$ cat src/rtl/rv32i_fetch_controller.sv
// RV32I instruction-fetch sequencer: owns the PC, issues one imem request at a time,
// buffers responses (output register + 1-entry skid) and handles redirects.
// Optional misaligned-redirect trap enabled by defining RV32I_FETCH_MISALIGN_TRAP_EN.
module rv32i_fetch_controller #(
  parameter logic [31:0] RESET_PC = 32'h0000_0000
) (
  input  logic        clk,
  input  logic        rst_n,
  input  logic        redirect_valid,
  input  logic [31:0] redirect_pc,
  output logic        imem_req,
  output logic [31:0] imem_addr,
  input  logic        imem_gnt,
  input  logic        imem_rvalid,
  input  logic [31:0] imem_rdata,
  output logic        if_valid,
  input  logic        if_ready,
  output logic [31:0] if_pc,
  output logic [31:0] if_instr,
  output logic        misaligned_err
);

  typedef enum logic [2:0] {
    S_IDLE,
    S_REQ,
    S_WAIT,
    S_DROP,
    S_FAULT
  } state_e;

  state_e      state_q, state_d;
  logic [31:0] pc_q, pc_d;
  logic [31:0] issued_pc_q, issued_pc_d;
  logic        out_vld_q, out_vld_d;
  logic [31:0] out_pc_q, out_pc_d;
  logic [31:0] out_instr_q, out_instr_d;
  logic        skid_vld_q, skid_vld_d;
  logic [31:0] skid_pc_q, skid_pc_d;
  logic [31:0] skid_instr_q, skid_instr_d;
  logic        err_q, err_d;
  logic        fault_pend_q, fault_pend_d;

  logic        issue;
  logic        consume;
  logic        outstanding;
  logic        redir_mis;
  logic [31:0] redir_tgt;

  assign imem_req  = (state_q == S_REQ) && !skid_vld_q;
  assign issue     = imem_req && imem_gnt;
  assign consume   = out_vld_q && if_ready;
  assign redir_tgt = {redirect_pc[31:2], 2'b00};

`ifdef RV32I_FETCH_MISALIGN_TRAP_EN
  assign redir_mis = (redirect_pc[1:0] != 2'b00);
`else
  logic unused_redir_lsbs;
  assign unused_redir_lsbs = ^redirect_pc[1:0];
  assign redir_mis         = 1'b0;
`endif

  always_comb begin
    state_d      = state_q;
    pc_d         = pc_q;
    issued_pc_d  = issued_pc_q;
    out_vld_d    = out_vld_q;
    out_pc_d     = out_pc_q;
    out_instr_d  = out_instr_q;
    skid_vld_d   = skid_vld_q;
    skid_pc_d    = skid_pc_q;
    skid_instr_d = skid_instr_q;
    fault_pend_d = fault_pend_q;
    outstanding  = 1'b0;

    if (consume) begin
      if (skid_vld_q) begin
        out_pc_d    = skid_pc_q;
        out_instr_d = skid_instr_q;
        skid_vld_d  = 1'b0;
      end else begin
        out_vld_d = 1'b0;
      end
    end

    case (state_q)
      S_IDLE: state_d = S_REQ;
      S_REQ: begin
        if (issue) begin
          state_d     = S_WAIT;
          issued_pc_d = pc_q;
        end
      end
      S_WAIT: begin
        // Skid is always empty here: requests are only issued with the skid free.
        if (imem_rvalid) begin
          state_d = S_REQ;
          pc_d    = issued_pc_q + 32'd4;
          if (!out_vld_q || consume) begin
            out_vld_d   = 1'b1;
            out_pc_d    = issued_pc_q;
            out_instr_d = imem_rdata;
          end else begin
            skid_vld_d   = 1'b1;
            skid_pc_d    = issued_pc_q;
            skid_instr_d = imem_rdata;
          end
        end
      end
      S_DROP: begin
        if (imem_rvalid) begin
          state_d      = fault_pend_q ? S_FAULT : S_REQ;
          fault_pend_d = 1'b0;
        end
      end
      S_FAULT: state_d = S_FAULT;
      default: state_d = S_IDLE;
    endcase

    if (redirect_valid && (state_q != S_IDLE)) begin
      pc_d         = redir_tgt;
      out_vld_d    = 1'b0;
      skid_vld_d   = 1'b0;
      fault_pend_d = 1'b0;
      outstanding  = ((state_q == S_WAIT) && !imem_rvalid) ||
                     ((state_q == S_DROP) && !imem_rvalid) ||
                     ((state_q == S_REQ) && issue);
      if (outstanding) begin
        state_d      = S_DROP;
        fault_pend_d = redir_mis;
      end else begin
        state_d = redir_mis ? S_FAULT : S_REQ;
      end
    end

    err_d = (state_d == S_FAULT);
  end

  always_ff @(posedge clk) begin
    if (!rst_n) begin
      state_q      <= S_IDLE;
      pc_q         <= RESET_PC;
      out_vld_q    <= 1'b0;
      out_pc_q     <= 32'd0;
      out_instr_q  <= 32'd0;
      skid_vld_q   <= 1'b0;
      err_q        <= 1'b0;
      fault_pend_q <= 1'b0;
    end else begin
      state_q      <= state_d;
      pc_q         <= pc_d;
      out_vld_q    <= out_vld_d;
      out_pc_q     <= out_pc_d;
      out_instr_q  <= out_instr_d;
      skid_vld_q   <= skid_vld_d;
      err_q        <= err_d;
      fault_pend_q <= fault_pend_d;
    end
  end

  // Payload-only registers; their validity is tracked by the reset control flops.
  always_ff @(posedge clk) begin
    issued_pc_q  <= issued_pc_d;
    skid_pc_q    <= skid_pc_d;
    skid_instr_q <= skid_instr_d;
  end

  assign imem_addr      = pc_q;
  assign if_valid       = out_vld_q;
  assign if_pc          = out_pc_q;
  assign if_instr       = out_instr_q;
  assign misaligned_err = err_q;

endmodule

$ cat config.mk
export PLATFORM = ihp-sg13g2
export DESIGN_NAME = rv32i_fetch_controller
export DESIGN_NICKNAME = d
export VERILOG_FILES = /design/src/rtl/rv32i_fetch_controller.sv
export SDC_FILE = /design/constraint.sdc
export NUM_CORES = 1
export LEC_CHECK = 0
export CAP_MARGIN = 20
export CORE_MARGIN = 18
export CORE_UTILIZATION = 45
export DETAILED_ROUTE_END_ITERATION = 10
export DONT_BUFFER_PORTS = 1
export PLACE_DENSITY = 0.71
export REMOVE_ABC_BUFFERS = 1
export SLEW_MARGIN = 20
export SYNTH_ARGS = -nofsm -noshare
export SYNTH_HDL_FRONTEND = slang
export SYNTH_SLANG_ARGS = --single-unit
$ cat constraint.sdc
create_clock -name clk -period 1.6 [get_ports clk]
set_input_delay 0.32 -clock clk [delete_from_list [all_inputs] [get_ports clk]]
set_output_delay 0.32 -clock clk [all_outputs]
set_load 0.02 [all_outputs]
==> metrics, run 1 <==
Routed Antenna Nets=0; largest stage delay on the critical path=between 0.3 and 0.4 ns; Final period util=0.907; post-synth top area share=0.549; Max-cap violations=0; post-synthesis mux area share=0.169; synthesized area=roughly 18000 um^2; IO Count=169; worst reg2reg path endpoint=imem_addr[31]; Simple-Gate Fraction of Synth Area=0.154; clock skew=between 0.006 and 0.007 ns; slowest cell on the critical path=nor4_2; post-cts gate resize count=0; ranking of synthesized cells by area=dfrbpq_1 (55%), mux2_1 (17%), nor3_1 (3.9%); Routed WL=roughly 35 mm; CP Launch Type=flop; # rows=52; max-fanout violation count=1; global-route wire length before repair=~52 mm; Metal3 GRT Util=0.136; xor/xnor cell area share of the yosys netlist=0.0206; Sink Count=~200; critical-path cell list=nand3_1 -> nor4_2 -> nand4_1 -> xor2_1 -> a221oi_1; failing checks=fanout limit; Worst R2R Path Depth=5; largest net degree at the start of global routing=25; Yosys reg bits=around 200; Power Density=slightly below 600 nW/um^2; total core area=slightly below 40000 um^2; RSZ-0062 raised after global routing=false; setup TNS=0 ns; CTS tree=done; critical path buffer and inverter count=0; Detailed Place HPWL=approximately 27 mm; die area=54600 um^2; area growth from synthesis to final layout=16.9%; Initial Util=0.454; critical setup path kind=flop to flop; # DRC=0; largest family of logic cells by synthesized area=multiplexers; Metal2 usage=0.208; CTS Buffer Depth=3; Die X-Extent=approximately 230 um; Levels on crit path=5; Die Ht=234 um; DR iter-0 viols=331; tap cells=0; CP endpoint=imem_addr[31]; HP Class=primary input to flop; gp weighted congestion=roughly 0.54; Reg2Reg Setup Slack=around 0.15 ns; final hold vios=0; H-tree depth=5; synth unique cells=32; Setup crit end kind=flop; post-synthesis compound-gate area fraction=0.0494; Metal4 usage=0.000560; leakage power=roughly 1.3 uW; fin. max-slew vios=0; Clock Latency Late Sink=between 0.3 and 0.4 ns; share of cells above drive strength 1=0.0760; WP data required=1.82 ns; slew margin rel.=0.843; Gate Count Post-Synth=around 880; DR vias/cell=a little under 6; Max IR drop VDD=slightly below 0.008 V; vias in the first global route=around 7000; sequential fraction of the synthesis area=0.549; Slew @ Worst Pin=around 0.39 ns; leading area contributor after synthesis=dfrbpq_1; GR peak layer=Metal2; Post-Syn Area per Cell=20.0 um^2; Port Buf Inserts=0; count leader, synth=dfrbpq_1; total vias in the final route=about 6700; first-pass iteration count of the detailed router=5; routed length per placed instance=30.2 um; placed cell area=~19000 um^2; delay-heaviest family, CP=simple AND/OR/NAND/NOR gates; Final Net Count=roughly 1200; synth warn=1; Root Buffer=buf_8; critical path arrival=around 1.7 ns; CP startpoint=issued_pc_q[12]; initial antenna violation count=0; final instance area=about 20000 um^2; TritonCTS Buffers=49; top_reg_cell synth=dfrbpq_1; Synth top cells by count=dfrbpq_1 (197), mux2_1 (162), nor3_1 (75); outcome=complete, but fails checks; clock transition at the registers of the reported paths=~0.03 ns; crit path max fanout=8; Final Critical Period=1.45 ns; max frequency=689 MHz; worst reg2reg startpoint=issued_pc_q[12]; total congestion overflow=0; # diodes=0; Final Setup Violations=0; GRT Overall Usage=0.0842
## flip-flops by register name, indices dropped and copies added, names as in the netlist
name and flops:
issued_pc_q 32, imem_addr 32, skid_pc_q 32, if_pc 32, skid_vld_q 1, state_q 3
skid_instr_q 32, if_valid 1, if_instr 32
## how the worst min path moves through the flow
stage	start	to	slack, ns	cells after the start
finish	rst_n	imem_addr[2]	0.04	1
global route	rst_n	imem_addr[2]	0.02	1
CTS	redirect_pc[16]	imem_addr[16]	0.02	2
detailed placement	state_q[0]	state_q[2]	0.29	1
global placement	state_q[0]	state_q[2]	0.28	1
floorplan	state_q[0]	state_q[2]	0.26	1
## where the power goes
| group | total, uW | switching (uW) | internal (uW) |
|---|---|---|---|
| Sequential | 7060 | 163 | 6900 |
| Clock | 4490 | 1510 | 2980 |
| Combinational | 459 | 266 | 194 |
## logic make-up (layout without fill, tap and decap cells)
| kind of cell | after synthesis | in the layout |
|---|---|---|
| flip-flops | 197 | 197 |
| buffers and inverters | 96 | 177 |
| AO/OA/AOI/OAI | 90 | 90 |
| other | 1 | 197 |
| XOR/XNOR | 25 | 25 |
| AND/OR/NAND/NOR | 308 | 308 |
| multiplexers | 164 | 164 |
## cell usage in the layout (no fill, tap or decap), types with 36 or more instances in the layout
cell | netlist | final
a21oi_1 | 51 | 51
buf_1 | 63 | 85
buf_8 | 7 | 36
dfrbpq_1 | 197 | 197
mux2_1 | 162 | 162
nand2_1 | 60 | 60
nand2b_1 | 37 | 37
nor2_1 | 44 | 44
nor3_1 | 75 | 75
tiehi | 1 | 197
## area by class of cell
cell class	instances	area (um^2)
multi-input combinational	587	6930
clock inverter	5	27.2
clock buffer	49	1500
sequential	197	9650
fill	2109	18200
timing repair buffer	118	1000
inverter	5	27.2
tie	197	1430
## metal layers
layer   vias to the layer above  wire, um
Metal1                     3578         -
Metal5                        -         0
Metal4                        0       516
Metal3                       93     15600
Metal2                     3057     18800
## timing repair
| action | in CTS | in global routing |
|---|---|---|
| setup buffers | 0 | 1 |
| hold buffers | 1 | 0 |
| endpoints found under the setup margin | 0 | 8 |
| hold endpoints to repair | 1 | 0 |
## stage by stage
stage               power (uW)  cells  hold WS, ns  utilization  setup slack, ns
detailed placement        7570   1102        0.290        0.490           0.0816
finish                   12000   1158       0.0406        0.530            0.149
CTS                      12100   1157       0.0161        0.530           0.0399
floorplan                 7410    986        0.261            -            -1.68
global route             12400   1158       0.0214        0.530          0.00219
global placement          7560   1102        0.284        0.490            0.130
Power figures use the tool's default switching activity.
==> run 2: changes to the inputs <==
clock period = 1.75 ns   (was 1.6 ns; I/O delays follow)
==> run 2 against run 1 <==
The run still ends with fanout limit unresolved. Sequential share of layout area is 0.23 points higher. Largest power group unchanged. Die area unchanged. Largest cell class unchanged. Final cell count is 0.86% lower.
==> metrics, run 2 (same netlist as run 1, synthesis figures left out) <==
Final Net Count=1215 (-0.82%); Clock Latency Late Sink=0.37 ns (about the same); DR vias/cell=5.82 (+0.18%); Internal Power=9200 uW (-8.6%); Final Setup Violations=0 (unchanged); placed cell count=1094 (-0.73%); Sink Count=197 (unchanged); GRT Overall Usage=0.0845 (+0.000387); critical-path cell list=nand4_1 -> buf_1 -> nor4_1 -> buf_1 -> xor2_1 -> a221oi_1 -> nor2_1; CTS tree=done; routed length per placed instance=30.4 um (+0.78%); total core area=38800 um^2 (unchanged); IO Count=169 (unchanged); Setup crit end kind=flop; Combinational Power Share=0.037 (about the same); slowest cell on the critical path=nor4_1; Root Buffer=buf_8; share of cells above drive strength 1=0.0706 (-0.00544); worst hold slack=0.0390 ns (-0.00157 ns); fin. max-slew vios=0 (unchanged); largest stage delay on the critical path=0.37 ns (-0.02 ns); Reg power frac=0.590 (+0.002); Power Density=536 nW/um^2 (-8.2%); max frequency=615 MHz (-11%); final hold vios=0 (unchanged); leakage power=1.25 uW (+0.14%); slew margin rel.=0.843 (about the same); first-pass iteration count of the detailed router=4 (-1); largest net degree at the start of global routing=25 (unchanged); die area=54600 um^2 (unchanged); Sw Pwr=1760 uW (-9.1%); max-fanout violation count=1 (unchanged); Max IR drop VDD=0.0140 V (+81%); area growth from synthesis to final layout=16.3%; Routed WL=34.9 mm (about the same); critical path arrival=1.87 ns (+0.20 ns); Die Ht=234 um (unchanged); most frequent cells in the layout=dfrbpq_1 (197), tiehi (197), mux2_1 (162), buf_1 (83), nor3_1 (75); Post-CTS Setup Bufs=0 (unchanged); CP Launch Type=flop; # rows=52 (unchanged); total congestion overflow=0 (unchanged); gp weighted congestion=0.534 (-0.74%); critical setup path kind=flop to flop; hold_buf cts=0 (-1); Initial Util=0.454 (unchanged); # diodes=0 (unchanged); failing checks=fanout limit; Routed Antenna Nets=0 (unchanged); setup TNS=0 ns (unchanged); vias in the first global route=7072 (+0.67%); H-tree depth=5 (unchanged); Die X-Extent=234 um (unchanged); outcome=complete, but fails checks; final instance area=20500 um^2 (-0.49%); most frequent CP cell=buf_1; clock transition at the registers of the reported paths=0.03 ns (about the same); CTS Buffer Depth=3 (unchanged); HP Class=primary input to flop; Port Buf Inserts=0 (unchanged); tap cells=0 (unchanged); crit path max fanout=8 (unchanged); Clock Power Share=0.373 (about the same); placed cell area=18900 um^2 (-0.32%); Final period util=0.930 (+0.0226); switch share=0.161 (-0.000806); total vias in the final route=6682 (-0.68%); TritonCTS Buffers=49 (unchanged); RSZ-0062 raised after global routing=false; fin cells=1148 (-0.86%); post-cts gate resize count=0 (unchanged); Final Critical Period=1.63 ns (+0.176 ns); initial antenna violation count=0 (unchanged); WP data required=2.00 ns (+0.18 ns); # DRC=0 (unchanged); Detailed Place HPWL=26.9 mm (-0.11%); Slew @ Worst Pin=0.394 ns (+0.000352 ns); DR iter-0 viols=326 (-1.5%); global-route wire length before repair=52.7 mm (+0.55%); Max-cap violations=0 (unchanged); clock skew=0.00645 ns (+0.000244 ns)
==> run 2: cell types whose count changed in the layout (fill, tap and decap cells not counted), sizes merged <==
cell | previous run | this run
dlygate4sd3 | 1 | 0
buf | 166 | 157
==> run 2: path summary, 6_finish.rpt <==
| check | startpoint | end | slack [ns] | depth (start not counted) |
|---|---|---|---|---|
| setup / recovery | issued_pc_q[3] | imem_addr[17] | 0.12 | 7 |
| hold / removal | redirect_valid | state_q[2] | 0.04 | 1 |
| setup reg to reg | issued_pc_q[3] | imem_addr[17] | 0.12 | 7 |
| hold reg to reg | state_q[0] | state_q[2] | 0.30 | 1 |
==> run 2: metrics by stage <==
stage	power, uW	setup WS, ns	util
floorplan	6770	-1.56	-
global placement	6910	0.198	0.488
detailed placement	6920	0.166	0.488
CTS	11000	0.152	0.528
global route	11300	0.0342	0.528
finish	11000	0.123	0.528
==> run 2: power groups by stage <==
stage                     clock network [uW]  logic, uW  registers (uW)
after floorplan                            0        288            6490
after global placement                     0        385            6530
after detailed placement                   0        392            6530
after CTS                               4150        395            6470
after global routing                    4360        449            6490
final                                   4090        401            6470
==> run 2: cell type report <==
cell class	instances	area [um^2]
fillers	2112	18300
flip-flops and latches	197	9650
multi-input cells	587	6930
clock buffers	49	1500
tie cells	197	1430
repair buffers	108	898
clock inverters	5	27.2
inverters	5	27.2
==> run 2: routing by layer <==
layer | routed length [um] | vias to the layer above | track usage | share of wire
Metal5 | 24 | - | 0 | 0.00069
Metal4 | 724 | 2 | 0.00152 | 0.021
Metal3 | 15900 | 101 | 0.141 | 0.46
Metal2 | 18200 | 3021 | 0.203 | 0.52
Metal1 | - | 3558 | - | -
==> run 2: worst max-delay path, delay by kind of cell (launching register included) <==
kind	cells	cell delay [ns]
AND/OR/NAND/NOR	3	0.65
buffers and inverters	2	0.35
flip-flops	1	0.28
AO/OA/AOI/OAI	1	0.15
XOR/XNOR	1	0.07
==> run 3: changes to the inputs <==
--- a/config.mk
+++ b/config.mk
@@ -12,2 +12,3 @@
 export DONT_BUFFER_PORTS = 1
+export GPL_ROUTABILITY_DRIVEN = 1
 export PLACE_DENSITY = 0.71
==> constraint.sdc (replaced) <==
create_clock -name clk -period 1.75 [get_ports clk]
set_input_delay 0.175 -clock clk [delete_from_list [all_inputs] [get_ports clk]]
set_output_delay 0.175 -clock clk [all_outputs]
set_load 0.02 [all_outputs]
==> run 3 against run 2 <==
The flow still finishes with violations (fanout limit). Power grew 1.2%. Largest power group unchanged. Critical path type unchanged. Count of clock-buffer cells in the layout is the same. Via count grew 3.7%. Flip-flop and latch count is the same. Clock power is essentially flat. Hold slack lost 0.035 ns. First-iteration DRC count grew 5.5%. Clock skew grew 0.0079 ns. Critical path depth shrank 2. Sequential power is essentially flat. Routed wire length grew 2.5%.
==> metrics, run 3 (same netlist as run 1, synthesis figures left out) <==
outcome=complete, but fails checks; failing checks=fanout limit; Final period util=0.886 (-0.0436); CTS Buffer Depth=3 (unchanged); area growth from synthesis to final layout=22.7%; share of cells above drive strength 1=0.0724 (+0.00187); placed cell area=18900 um^2 (about the same); Final Setup Violations=0 (unchanged); Power Density=514 nW/um^2 (-4.1%); critical path arrival=1.78 ns (-0.09 ns); placed cell count=1091 (-0.27%); fin cells=1215 (+5.8%); Initial Util=0.454 (unchanged); initial antenna violation count=0 (unchanged); Root Buffer=buf_8; Detailed Place HPWL=26.8 mm (-0.38%); clock transition at the registers of the reported paths=0.03 ns (about the same); global-route wire length before repair=54.2 mm (+2.9%); Metal2 wire length=19.2 mm (+5.6%); setup TNS=0 ns (unchanged); slew margin rel.=0.822 (-0.0206); total vias in the final route=6931 (+3.7%); tap cells=0 (unchanged); post-cts gate resize count=0 (unchanged); Slew @ Worst Pin=0.446 ns (+0.0516 ns); # diodes=0 (unchanged); max-fanout violation count=1 (unchanged); CP startpoint=issued_pc_q[15]; largest stage delay on the critical path=0.41 ns (+0.04 ns); Final Critical Period=1.55 ns (-0.0763 ns); H-tree depth=5 (unchanged); slowest cell on the critical path=nor4_2; critical path buffer and inverter count=0 (-2); Routed Antenna Nets=0 (unchanged); delay-heaviest family, CP=simple AND/OR/NAND/NOR gates; DR vias/cell=5.70 (-2.0%); worst reg2reg startpoint=issued_pc_q[15]; DR iter-0 viols=344 (+5.5%); GRT Overall Usage=0.0867 (+0.00218); CP Launch Type=flop; total congestion overflow=0 (unchanged); critical setup path kind=flop to flop; Setup crit end kind=flop; DR WL Metal4=520 um (-28%); vias in the first global route=7348 (+3.9%); # DRC=0 (unchanged); crit path max fanout=8 (unchanged); HP Class=primary input to flop; Metal3 routed WL=16.0 mm (+0.40%); final instance area=21600 um^2 (+5.5%); total core area=38800 um^2 (unchanged); Routed WL=35.7 mm (+2.5%); leakage power=1.21 uW (-3.2%); clock skew=0.0143 ns (+0.00788 ns); Max-cap violations=0 (unchanged); Die Ht=234 um (unchanged); TritonCTS Buffers=49 (unchanged); Port Buf Inserts=0 (unchanged); first-pass iteration count of the detailed router=4 (unchanged); largest net degree at the start of global routing=17 (-32%); final hold vios=0 (unchanged); Max IR drop VDD=0.00860 V (-39%); critical-path cell list=nand3_1 -> nor4_2 -> nand4_1 -> xor2_1 -> a221oi_1; Final Net Count=1282 (+5.5%); Die X-Extent=234 um (unchanged); Clock Latency Late Sink=0.38 ns (about the same); fin. max-slew vios=0 (unchanged); most frequent cells in the layout=dfrbpq_1 (197), tiehi (197), mux2_1 (162), nor3_1 (75), buf_1 (75); CTS tree=done; Sink Count=197 (unchanged); # rows=52 (unchanged); IO Count=169 (unchanged); RSZ-0062 raised after global routing=false; WP data required=1.98 ns (-0.02 ns); routed length per placed instance=29.4 um (-3.2%); hold_sp=rst_n; gp weighted congestion=0.529 (-0.84%); die area=54600 um^2 (unchanged); max frequency=645 MHz (+4.9%)
-- run 3: changes by cell type in the layout (fill, tap and decap cells not counted) --
cell	before	now
buf_4	2	4
buf_2	19	24
buf_1	83	75
dlygate4sd3_1	0	68
-- run 3: final cells by class --
type                    count  area (um^2)
multi-input cells         587         6930
flip-flops and latches    197         9650
repair buffers            175         2020
clock buffers              49         1500
clock inverters             5         27.2
fillers                  2006        17200
tie cells                 197         1430
inverters                   5         27.2
-- run 3: worst paths after layout --
kind | end | slack [ns] | cells after the start
worst max-delay path | imem_addr[31] | 0.20 | 5
worst min-delay path | imem_addr[21] | 0.004 | 3
worst max register to register | imem_addr[31] | 0.20 | 5
worst min register to register | skid_pc_q[5] | 0.31 | 1
-- run 3: per-layer routing --
layer,vias up,part of all wire,global-route usage
Metal2,3135,0.54,0.216
Metal5,-,0.00050,0
Metal1,3694,-,-
Metal4,2,0.015,0.00120
Metal3,100,0.45,0.138
-- run 3: tightest hold or removal path, stage by stage --
cell and delay [ns]:
nand3_1 0.03, and2_1 0.08, o21ai_1 0.05
-- run 3: where the power goes --
part / switching (uW) / internal (uW)
logic: 263 / 256
registers: 159 / 6310
clock network: 1380 / 2720
-- run 3: stage by stage --
step	power (uW)	worst slack (ns)	hold slack, ns	utilization
floorplan	6770	-1.50	0.235	-
global placement	6910	0.232	0.238	0.488
detailed placement	6920	0.182	0.239	0.488
CTS	11100	0.172	0.0101	0.556
global route	11400	0.0410	0.0228	0.557
finish	11100	0.200	0.00426	0.557
-- run 3: what timing repair did --
item | in CTS | in global routing
setup buffers | 0 | 0
hold endpoints to repair | 99 | 0
hold buffers | 68 | 0
